## config.mk

```make
export PLATFORM = ihp-sg13g2
export DESIGN_NAME = irq_sequencer
export DESIGN_NICKNAME = d
export VERILOG_FILES = /design/src/rtl/irq_pkg.sv /design/src/rtl/irq_sync_edge.sv /design/src/rtl/irq_sequencer.sv
export SDC_FILE = /design/constraint.sdc
export NUM_CORES = 1
export LEC_CHECK = 0
export BUFFER_PORTS_ARGS = -buffer_cell sg13g2_buf_2
export CAP_MARGIN = 20
export CORE_AREA = 20 20 100 103
export CTS_BUF_LIST = sg13g2_buf_8
export DETAILED_ROUTE_END_ITERATION = 10
export DIE_AREA = 0 0 120 123
export PLACE_DENSITY_LB_ADDON = 0.08
export SLEW_MARGIN = 20
export SYNTH_ARGS = -nofsm -noshare
export SYNTH_HDL_FRONTEND = slang
export SYNTH_HIERARCHICAL = 1
export SYNTH_SLANG_ARGS = --single-unit
```

## constraint.sdc

```tcl
create_clock -name clk -period 1.8 [get_ports clk]
set_input_delay 0.18 -clock clk [delete_from_list [all_inputs] [get_ports clk]]
set_output_delay 0.18 -clock clk [all_outputs]
set_load 0.03 [all_outputs]
```

## src/rtl/irq_pkg.sv

```systemverilog
// irq_pkg: shared state encoding, default widths and vector address helper.
package irq_pkg;
  typedef enum logic {IDLE, IN_ISR} irq_state_e;
  localparam int PC_W_DEFAULT = 23;
  function automatic logic [31:0] vec_addr(input logic [31:0] base, input logic [31:0] idx);
    return base + (idx << 2);
  endfunction
endpackage

```

## src/rtl/irq_sync_edge.sv

```systemverilog
// irq_sync_edge: two-flop synchroniser followed by a rising-edge detector.
module irq_sync_edge (
  input  logic clk,
  input  logic reset,
  input  logic irq_i,
  output logic rise_o
);
  logic s1_q, s2_q, prev_q;
  logic s1_d, s2_d, prev_d;
  always_comb begin
    s1_d   = irq_i;
    s2_d   = s1_q;
    prev_d = s2_q;
  end
  always_ff @(posedge clk or posedge reset) begin
    if (reset) begin
      s1_q   <= 1'b0;
      s2_q   <= 1'b0;
      prev_q <= 1'b0;
    end else begin
      s1_q   <= s1_d;
      s2_q   <= s2_d;
      prev_q <= prev_d;
    end
  end
  assign rise_o = s2_q & ~prev_q;
endmodule

```

## src/rtl/irq_sequencer.sv

```systemverilog
// irq_sequencer: latches interrupt edges, picks the lowest enabled pending source
// at an instruction boundary and tracks the single-level handler state.
module irq_sequencer
  import irq_pkg::*;
#(
  parameter int              NUM_IRQ     = 4,
  parameter int              PC_W        = PC_W_DEFAULT,
  parameter logic [PC_W-1:0] VECTOR_BASE = PC_W'('h100),
  localparam int             SEL_W       = (NUM_IRQ > 1) ? $clog2(NUM_IRQ) : 1
) (
  input  logic               clk,
  input  logic               reset,
  input  logic [NUM_IRQ-1:0] irq_i,
  input  logic [NUM_IRQ-1:0] irq_en,
  input  logic               gie,
  input  logic               pcflag,
  input  logic               mret,
  input  logic [PC_W-1:0]    pc_resume,
  output logic               interrupt,
  output logic [PC_W-1:0]    isr_target,
  output logic [PC_W-1:0]    isr_return,
  output logic               in_isr,
  output logic [SEL_W-1:0]   irq_cause,
  output logic [NUM_IRQ-1:0] pending
);
  irq_state_e         state_q, state_d;
  logic [PC_W-1:0]    isr_return_q, isr_return_d;
  logic [SEL_W-1:0]   irq_cause_q, irq_cause_d;
  logic [NUM_IRQ-1:0] pending_q, pending_d;
  logic [NUM_IRQ-1:0] rise, eligible, clr;
  logic [SEL_W-1:0]   sel;
  logic               take;
  for (genvar i = 0; i < NUM_IRQ; i++) begin : g_sync
    irq_sync_edge u_sync (
      .clk    (clk),
      .reset  (reset),
      .irq_i  (irq_i[i]),
      .rise_o (rise[i])
    );
  end
  assign eligible = pending_q & irq_en;
  always_comb begin
    sel = '0;
    for (int i = NUM_IRQ - 1; i >= 0; i--)
      if (eligible[i]) sel = SEL_W'(i);
  end
  // A fresh edge landing on the acceptance edge re-arms the source: set beats clear.
  always_comb begin
    take         = (state_q == IDLE) && pcflag && gie && |eligible;
    clr          = take ? (NUM_IRQ'(1) << sel) : '0;
    pending_d    = (pending_q & ~clr) | rise;
    state_d      = take ? IN_ISR : ((state_q == IN_ISR) && pcflag && mret) ? IDLE : state_q;
    isr_return_d = take ? pc_resume : isr_return_q;
    irq_cause_d  = take ? sel : irq_cause_q;
  end
  always_ff @(posedge clk or posedge reset) begin
    if (reset) begin
      state_q      <= IDLE;
      isr_return_q <= '0;
      irq_cause_q  <= '0;
      pending_q    <= '0;
    end else begin
      state_q      <= state_d;
      isr_return_q <= isr_return_d;
      irq_cause_q  <= irq_cause_d;
      pending_q    <= pending_d;
    end
  end
  assign interrupt  = take;
  assign isr_target = PC_W'(vec_addr(32'(VECTOR_BASE), 32'(sel)));
  assign isr_return = isr_return_q;
  assign irq_cause  = irq_cause_q;
  assign in_isr     = (state_q == IN_ISR);
  assign pending    = pending_q;
endmodule

```

==> results of run 1 <==
[report_power, final]
part	total, mW	switching (mW)	internal (mW)
sequential	1.59	0.0693	1.52
combinational	0.600	0.350	0.250
clock	0.614	0.236	0.377
[cells in the mapped netlist]
cell	number	area, sq um
and2_1	1	9.07
buf_16	2	90.7
dfrbpq_1	42	2060
mux2_1	18	327
a21o_1	4	50.8
buf_8	1	23.6
and3_1	1	12.7
nand4_1	1	10.9
a21oi_1	3	27.2
mux2_2	6	120
buf_4	1	14.5
tiehi	1	7.26
nor2_1	1	7.26
nand3_1	3	27.2
inv_2	1	7.26
nor2b_2	4	50.8
nand2_1	5	36.3
or2_1	1	9.07
inv_1	7	38.1
tielo	1	7.26
buf_1	21	152
a22oi_1	3	32.5
[critical path, stage by stage (launching register included)]
cell and delay, ns:
dfrbpq_1 0.18, inv_2 0.03, and3_1 0.19, and2_1 0.24
buf_8 0.14, buf_1 0.10, buf_2 0.13
[flip-flops by register name, summed over array words and instances, names as in the netlist]
register and cells:
g_sync.u_sync/prev_d 4, g_sync.u_sync/prev_q 4, g_sync.u_sync/s1_q 4, in_isr 1, irq_cause 2, isr_return 23
pending 4
[final cells by class]
cell class / instances / area, sq um
fillers: 315 / 2400
clock buffers: 9 / 212
multi-input cells: 51 / 720
clock inverters: 6 / 32.7
tie cells: 21 / 152
inverters: 8 / 45.4
repair buffers: 78 / 708
flip-flops and latches: 42 / 2060
[through the flow]
stage          setup slack (ns)  area, sq um  cells  util (%)  hold slack (ns)
3_5_place_dp              0.547         3680    200      58.2            0.187
6_report                  0.443         3930    215      62.1           0.0976
5_1_grt                   0.354         3930    215      62.1           0.0813
4_1_cts                   0.426         3930    215      62.1           0.0889
2_1_floorplan             0.767         3260    147         -            0.184
3_3_place_gp              0.580         3680    200      58.2            0.185
[cell families (layout without fill, tap and decap cells)]
family | Yosys count | in the layout | synth area share, %
compound gates | 10 | 10 | 3.55
mux | 24 | 24 | 14.3
simple gates | 17 | 17 | 5.24
buf+inv | 33 | 101 | 10.5
flops | 42 | 42 | 66.0
other cells | 2 | 21 | 0.465
[routing by layer]
metal / vias up / wire [um] / global-route usage, %
Metal2: 449 / 2930 / 12.6
Metal1: 588 / - / -
Metal5: - / 0 / 0
Metal4: 0 / 13 / 0
Metal3: 4 / 2980 / 10.2
[final timing paths]
path                                                end                   from  cells after the start  slack [ns]
worst max-delay path                          interrupt                 in_isr                      6        0.44
max in group asynchronous                isr_return[21]                  reset                      4        0.98
min in group asynchronous         g_sync[2].u_sync/s1_q                  reset                      2        0.29
worst max register to register           isr_return[12]                 in_isr                      6        0.58
worst min register to register  g_sync[0].u_sync/prev_d  g_sync[0].u_sync/s1_q                      0        0.19
worst min-delay path              g_sync[1].u_sync/s1_q               irq_i[1]                      1         0.1
==> results.toml, run 1 <==
[run_status]
status = "complete, no violations"

[clocking]
postCtsHoldBufs = 0
ctsLongestPathBuffers = 2
root_buffer = "buf_8"
post_cts_resized = 0
numCtsBuffers = 9
clkSlewWorstSetupHoldPaths_ns = 0.03
cts_sinks = 42
clock_latency_ns = 0.17
cts_tree = "done"
post-cts-setup-buffers = 0
h-tree-depth = 3

[routing]
wl_per_cell_um = 27.5
first_pass_iters = 3
drtIter0Drc = 12
dr_total_vias = 1041
drc = 0
wirelength_um = 5920
drtAntennaViolNets = 0
drt-vias-per-instance = 4.84

[hold_path]
hold_class = "in2reg"

[floorplanning]
core_area_sq_mm = 0.00633
nWellTaps = 0
boundaryPins = 90
num_rows = 21
dieHeight_um = 123
start_util_pct = 49.3
die_w_um = 120
die-area_sq_mm = 0.0148

[global_routing]
track_usage_pct = 5.65
grt_pass1_wl_um = 8740
first_global_vias = 1276
antenna_found_initial = 0
grt_start_max_net_pins = 9
grt_overflow = 0

[cells_and_area]
final_common_cell = "buf_2"
final_cell_mix = "buf_2 (69), dfrbpq_1 (42), tielo (20)"
nets = 247
diodes = 0
area_delta_synth_final_pct = 25.9
layout-drive-gt1-share_pct = 41.9

[setup_path]
start_kind = "flop"
required_ns = 1.62
cp_max_fo = 8
end_kind = "primary output"
critPathKind = "reg2out"
critPathArrivalTime_ns = 1.18

[sta]
period_share_pct = 75.4
period_minus_slack_ns = 1.36
setup_violations = 0
relSlewSlack_pct = 90.9
drv_slew = 0
rsz0062_at_grt = "no"
tightest_slew_ns = 0.229
tns_ns = 0
fin_skew_ns = 0.00305
drv_fanout = 0
fmax_mhz = 737
hold_violations = 0

[logic_synthesis]
syn_avg_cell_area_sq_um = 24.4
syn_area_sq_mm = 0.00312
ys_seq_area_share_pct = 66.0
synth_cells = 128
yosys_warnings = 7
ys_ff_latch = 42
ys_types = 22

[power_and_ir_drop]
report.power.total_mw = 2.80
power.leakage_nw = 178
vdd_drop_max_v = 0.00677
p_per_area_mw_per_mm2 = 713

[job]
drv_cap = 0

[place]
place_hpwl_um = 5030
gp_congestion = 0.564
portBuffers = 68
(Power assumes the default switching activity.)
==> run 2, diff against run 1 <==
- CORE_AREA: 20 20 100 103 -> 20 20 107 110
- DIE_AREA: 0 0 120 123 -> 0 0 127 130
- clock period: 1.8 -> 1.1 ns (I/O delays scaled with it)
==> run 2 against run 1 <==
Total power increased by 64%. Clock power grew 64%. Via count up 3.9%. Critical path depth shrank 1. Largest cell class unchanged. Count of clock-buffer cells in the layout did not move. Global-route usage is 0.25 points lower.
==> results.toml, run 2 (synthesized netlist as in run 1, its figures left out) <==
[routing]
first_pass_iters = 4
drt-vias-per-instance = 4.96
drtAntennaViolNets = 0
wl_per_cell_um = 28.8
wirelength_um = 6280
drc = 0
drtIter0Drc = 22
dr_total_vias = 1082

[cells_and_area]
fillers = 434
layout-drive-gt1-share_pct = 43.1
largest_reg_flops = 23
nets = 250
diodes = 0
final_cell_mix = "buf_2 (69), dfrbpq_1 (42), tielo (20)"
area_delta_synth_final_pct = 27.7
final_common_cell = "buf_2"

[sta]
drv_fanout = 0
period_share_pct = 92.0
tns_ns = 0
drv_slew = 0
hold_violations = 0
final.setup.worst_slack_ns = 0.0883
fin_skew_ns = 0.00261
tightest_slew_ns = 0.217
rsz0062_at_grt = "no"
fmax_mhz = 988
relSlewSlack_pct = 91.4
period_minus_slack_ns = 1.01
setup_violations = 0

[global_routing]
first_global_vias = 1252
grt_start_max_net_pins = 9
track_usage_pct = 5.40
antenna_found_initial = 0
grt_pass1_wl_um = 9220
grt_overflow = 0

[place]
dp_slack_ns = 0.0951
place_hpwl_um = 5200
portBuffers = 68
gp_congestion = 0.519

[floorplanning]
die-area_sq_mm = 0.0165
boundaryPins = 90
core_area_sq_mm = 0.00751
start_util_pct = 41.5
nWellTaps = 0
die_w_um = 127
num_rows = 23
dieHeight_um = 130

[clocking]
root_buffer = "buf_8"
h-tree-depth = 3
clock_latency_ns = 0.17
postCtsHoldBufs = 0
ctsLongestPathBuffers = 2
numCtsBuffers = 9
cts_sinks = 42
clkSlewWorstSetupHoldPaths_ns = 0.03
cts_tree = "done"

[job]
drv_cap = 0

[setup_path]
crit_slowest_cell = "dfrbpq_1"
crit_chain = "a22oi_1 -> nand2_1 -> and2_2 -> buf_8 -> buf_2"
path_depth = 5
required_ns = 0.99
start_kind = "flop"
crit_family = "buffers and inverters"
worst-path-buf-inv = 2
critPathArrivalTime_ns = 0.90
end_kind = "primary output"
r2r_start = "pending[1]"
critPathKind = "reg2out"
worst_r2r_path_depth = 5
slowest_delay_ns = 0.20
cp_max_fo = 8
critPathLaunch = "pending[2]"

[power_and_ir_drop]
p_comb_share_pct = 21.8
power.leakage_nw = 244
p_clk_share_pct = 21.9
p_sw_share_pct = 23.4
vdd_drop_max_v = 0.0103
report.power.total_mw = 4.60
p_int_mw = 3.52
p_sw_mw = 1.08
seq_power_share_pct = 56.3
p_per_area_mw_per_mm2 = 1150

[run_status]
status = "complete, no violations"

[hold_path]
whs_path_depth = 1
hold_class = "in2reg"
hold_start = "irq_i[1]"
## run 2: cell types whose count changed in the layout (fill, tap and decap cells not counted)
cell / change
and2_2: +1
buf_8: +1
and2_1: -1
buf_4: +2
## run 2: repair_timing
item,CTS,global route
endpoints found under the setup margin,1,6
setup buffers,0,1
pin swaps,0,2
resized for setup,2,1
## run 2: cell type report
cell class | count | area [sq um] | area share [%]
clock buffer | 9 | 212 | 5.33
clock inverter | 6 | 32.7 | 0.820
inverter | 8 | 45.4 | 1.14
multi-input combinational | 51 | 722 | 18.1
sequential | 42 | 2060 | 51.7
tie | 21 | 152 | 3.83
timing repair buffer | 81 | 760 | 19.1
## run 2: metrics by stage
step,util [%],hold slack [ns],cells,cell area [sq um]
global placement,49.4,0.184,202,3710
finish,53.0,0.0267,218,3980
floorplan,-,0.142,147,3260
global route,53.0,0.0108,218,3980
CTS,52.9,0.0190,217,3970
detailed placement,49.4,0.187,202,3710
## run 2: power by group through the flow
stage                     clock network (mW)  logic, mW  registers [mW]
after floorplan                            0      0.355            2.90
after global placement                     0      0.990            2.60
after detailed placement                   0       1.01            2.61
after CTS                               1.03       1.01            2.59
after global routing                    1.08       1.07            2.61
final                                   1.01       1.00            2.59
## run 2: layer usage
metal / global-route usage [%] / vias to the layer above / wire length, um
Metal5: 0 / - / 0
Metal4: 0 / 0 / 10
Metal3: 8.05 / 4 / 2610
Metal2: 14.2 / 487 / 3660
Metal1: - / 591 / -
## run 2: path summary, 6_finish.rpt
kind                       slack [ns]                 endpoint
setup / recovery                 0.09                interrupt
hold / removal                   0.03    g_sync[1].u_sync/s1_q
setup reg to reg                 0.14            isr_return[6]
hold reg to reg                  0.19  g_sync[2].u_sync/prev_d
max in group asynchronous        0.48           isr_return[11]
min in group asynchronous        0.21  g_sync[1].u_sync/prev_q
==> run 3, diff against run 2 <==
- ABC_AREA: unset -> 1
- CORE_AREA: 20 20 107 110 -> 20 20 108 111
- DIE_AREA: 0 0 127 130 -> 0 0 128 131
==> run 3 against run 2 <==
Total power fell by 2.5%. Final area rose by 3.5%. Flip-flop and latch count did not move. Count of clock-buffer cells in the layout did not move. Critical path type unchanged.
==> results.toml, run 3 <==
[run_status]
status = "complete, no violations"

[clocking]
clock_latency_ns = 0.17
cts_sinks = 42
cts_tree = "done"
clkSlewWorstSetupHoldPaths_ns = 0.03
numCtsBuffers = 9
root_buffer = "buf_8"
ctsLongestPathBuffers = 2
h-tree-depth = 3

[sta]
fmax_mhz = 981
holdWs_ns = 0.0300
drv_slew = 0
setup_violations = 0
period_share_pct = 92.7
drv_fanout = 0
fin_skew_ns = 0.00248
period_minus_slack_ns = 1.02
relSlewSlack_pct = 92.0
hold_violations = 0
tns_ns = 0
tightest_slew_ns = 0.200
final.setup.worst_slack_ns = 0.0803

[floorplanning]
start_util_pct = 42.7
die-area_sq_mm = 0.0168
dieHeight_um = 131
die_w_um = 128
nWellTaps = 0
boundaryPins = 90
num_rows = 23
core_area_sq_mm = 0.00764

[logic_synthesis]
yosysMostFrequentCell = "dfrbpq_1"
synth_comb_area_leader = "buffers and inverters"
ys_seq_area_share_pct = 63.1
synth_ff_type = "dfrbpq_1"
synth_compound_area_share_pct = 8.18
yosys_warnings = 7
netlist.area_leader.share_pct = 63.1
ys_types = 21
synth-xor-area-share_pct = 0
ys_ff_latch = 42
synth.area.top_cells = "dfrbpq_1 (63%), nand2_1 (7.6%), o21ai_1 (6.7%)"
synthMuxAreaShare_pct = 0
syn_avg_cell_area_sq_um = 17.2
synth_common_cells = "dfrbpq_1 (42), inv_1 (34), nand2_1 (34)"
synth_top_area_cell = "dfrbpq_1"
synth_cells = 189
synth-simple-area-share_pct = 13.0
syn_area_sq_mm = 0.00326

[global_routing]
gr-usage-metal3_pct = 8.77
track_usage_pct = 5.28
grt_pass1_wl_um = 9530
metal2_usage_pct = 12.7
use_metal4_pct = 0
antenna_found_initial = 0
grt_start_max_net_pins = 9
grt.busiest_layer = "Metal2"
grt_overflow = 0
first_global_vias = 1414

[routing]
drtIter0Drc = 31
drtAntennaViolNets = 0
wirelength_um = 6360
dr_total_vias = 1278
drc = 0
first_pass_iters = 4
drt-vias-per-instance = 4.60
wl_per_cell_um = 22.9

[place]
place_hpwl_um = 5210
placedInstanceArea_sq_mm = 0.00385
dp_slack_ns = 0.0658
portBuffers = 68
gp_congestion = 0.553

[setup_path]
required_ns = 0.99
cp_max_fo = 4
worst_r2r_path_depth = 7
critPathKind = "reg2out"
start_kind = "flop"
end_kind = "primary output"
critPathArrivalTime_ns = 0.91

[cells_and_area]
nets = 310
final_common_cell = "buf_2"
largest_reg_flops = 23
final_cell_mix = "buf_2 (75), dfrbpq_1 (42), inv_1 (40)"
layout-drive-gt1-share_pct = 37.1
diodes = 0
area_delta_synth_final_pct = 26.4
fin_area_sq_mm = 0.00412

[hold_path]
whs_path_depth = 1
hold_class = "in2reg"

[power_and_ir_drop]
p_per_area_mw_per_mm2 = 1090
power.leakage_nw = 243
vdd_drop_max_v = 0.00819
report.power.total_mw = 4.48

[job]
drv_cap = 0
[run 3: what timing repair did]
action | 4_1_cts | 5_1_grt
hold buffers | 0 | 0
hold endpoints to repair | 0 | 0
setup buffers | 0 | 0
setup endpoints to repair | 0 | 15
gates resized for setup | 0 | 7
[run 3: area by class of cell]
cell class                      count  area [sq um]
Inverter                           39           225
Sequential cell                    42          2060
Fill cell                         441          3520
Multi-Input combinational cell     80           702
Clock buffer                        9           212
Timing Repair Buffer               81           738
Clock inverter                      6          32.7
Tie cell                           21           152
[run 3: report_power, final]
| group | switching [mW] | internal [mW] | total (mW) |
|---|---|---|---|
| logic | 0.601 | 0.319 | 0.920 |
| clock network | 0.393 | 0.617 | 1.01 |
| registers | 0.0947 | 2.45 | 2.55 |
| total | 1.09 | 3.39 | 4.48 |
[run 3: path summary, 6_finish.rpt]
path                                           end                  start  slack, ns
max                                      interrupt             pending[1]       0.08
min                          g_sync[3].u_sync/s1_q               irq_i[3]       0.03
max reg2reg                          isr_return[0]             pending[1]       0.09
min reg2reg                g_sync[2].u_sync/prev_d  g_sync[2].u_sync/s1_q       0.19
max in group asynchronous           isr_return[12]                  reset       0.49
min in group asynchronous    g_sync[2].u_sync/s1_q                  reset       0.22
[run 3: cells by family (layout without fill, tap and decap cells)]
logic type | count (synthesis) | in the layout
AOI/OAI and AO/OA | 28 | 28
DFF | 42 | 42
buffers and inverters | 65 | 135
other | 2 | 21
and+or+nand+nor | 52 | 52
[run 3: critical path, stage by stage, from the launching register on]
cell and delay (ns):
dfrbpq_1 0.19, nand2_1 0.05, nand2_1 0.10, nor2_1 0.13, nor2_2 0.06, buf_2 0.10, buf_4 0.10
[run 3: per-stage QoR]
stage | utilization, % | instances
detailed placement | 50.4 | 263
global route | 54.0 | 278
global placement | 50.4 | 263
CTS | 53.6 | 278
floorplan | - | 208
finish | 54.0 | 278
[run 3: metal layers]
metal,vias to the layer above,wire length [um],part of all wire [%]
Metal1,728,-,-
Metal2,544,3510,55
Metal3,6,2800,44
Metal4,0,43,0.68
Metal5,-,0,0
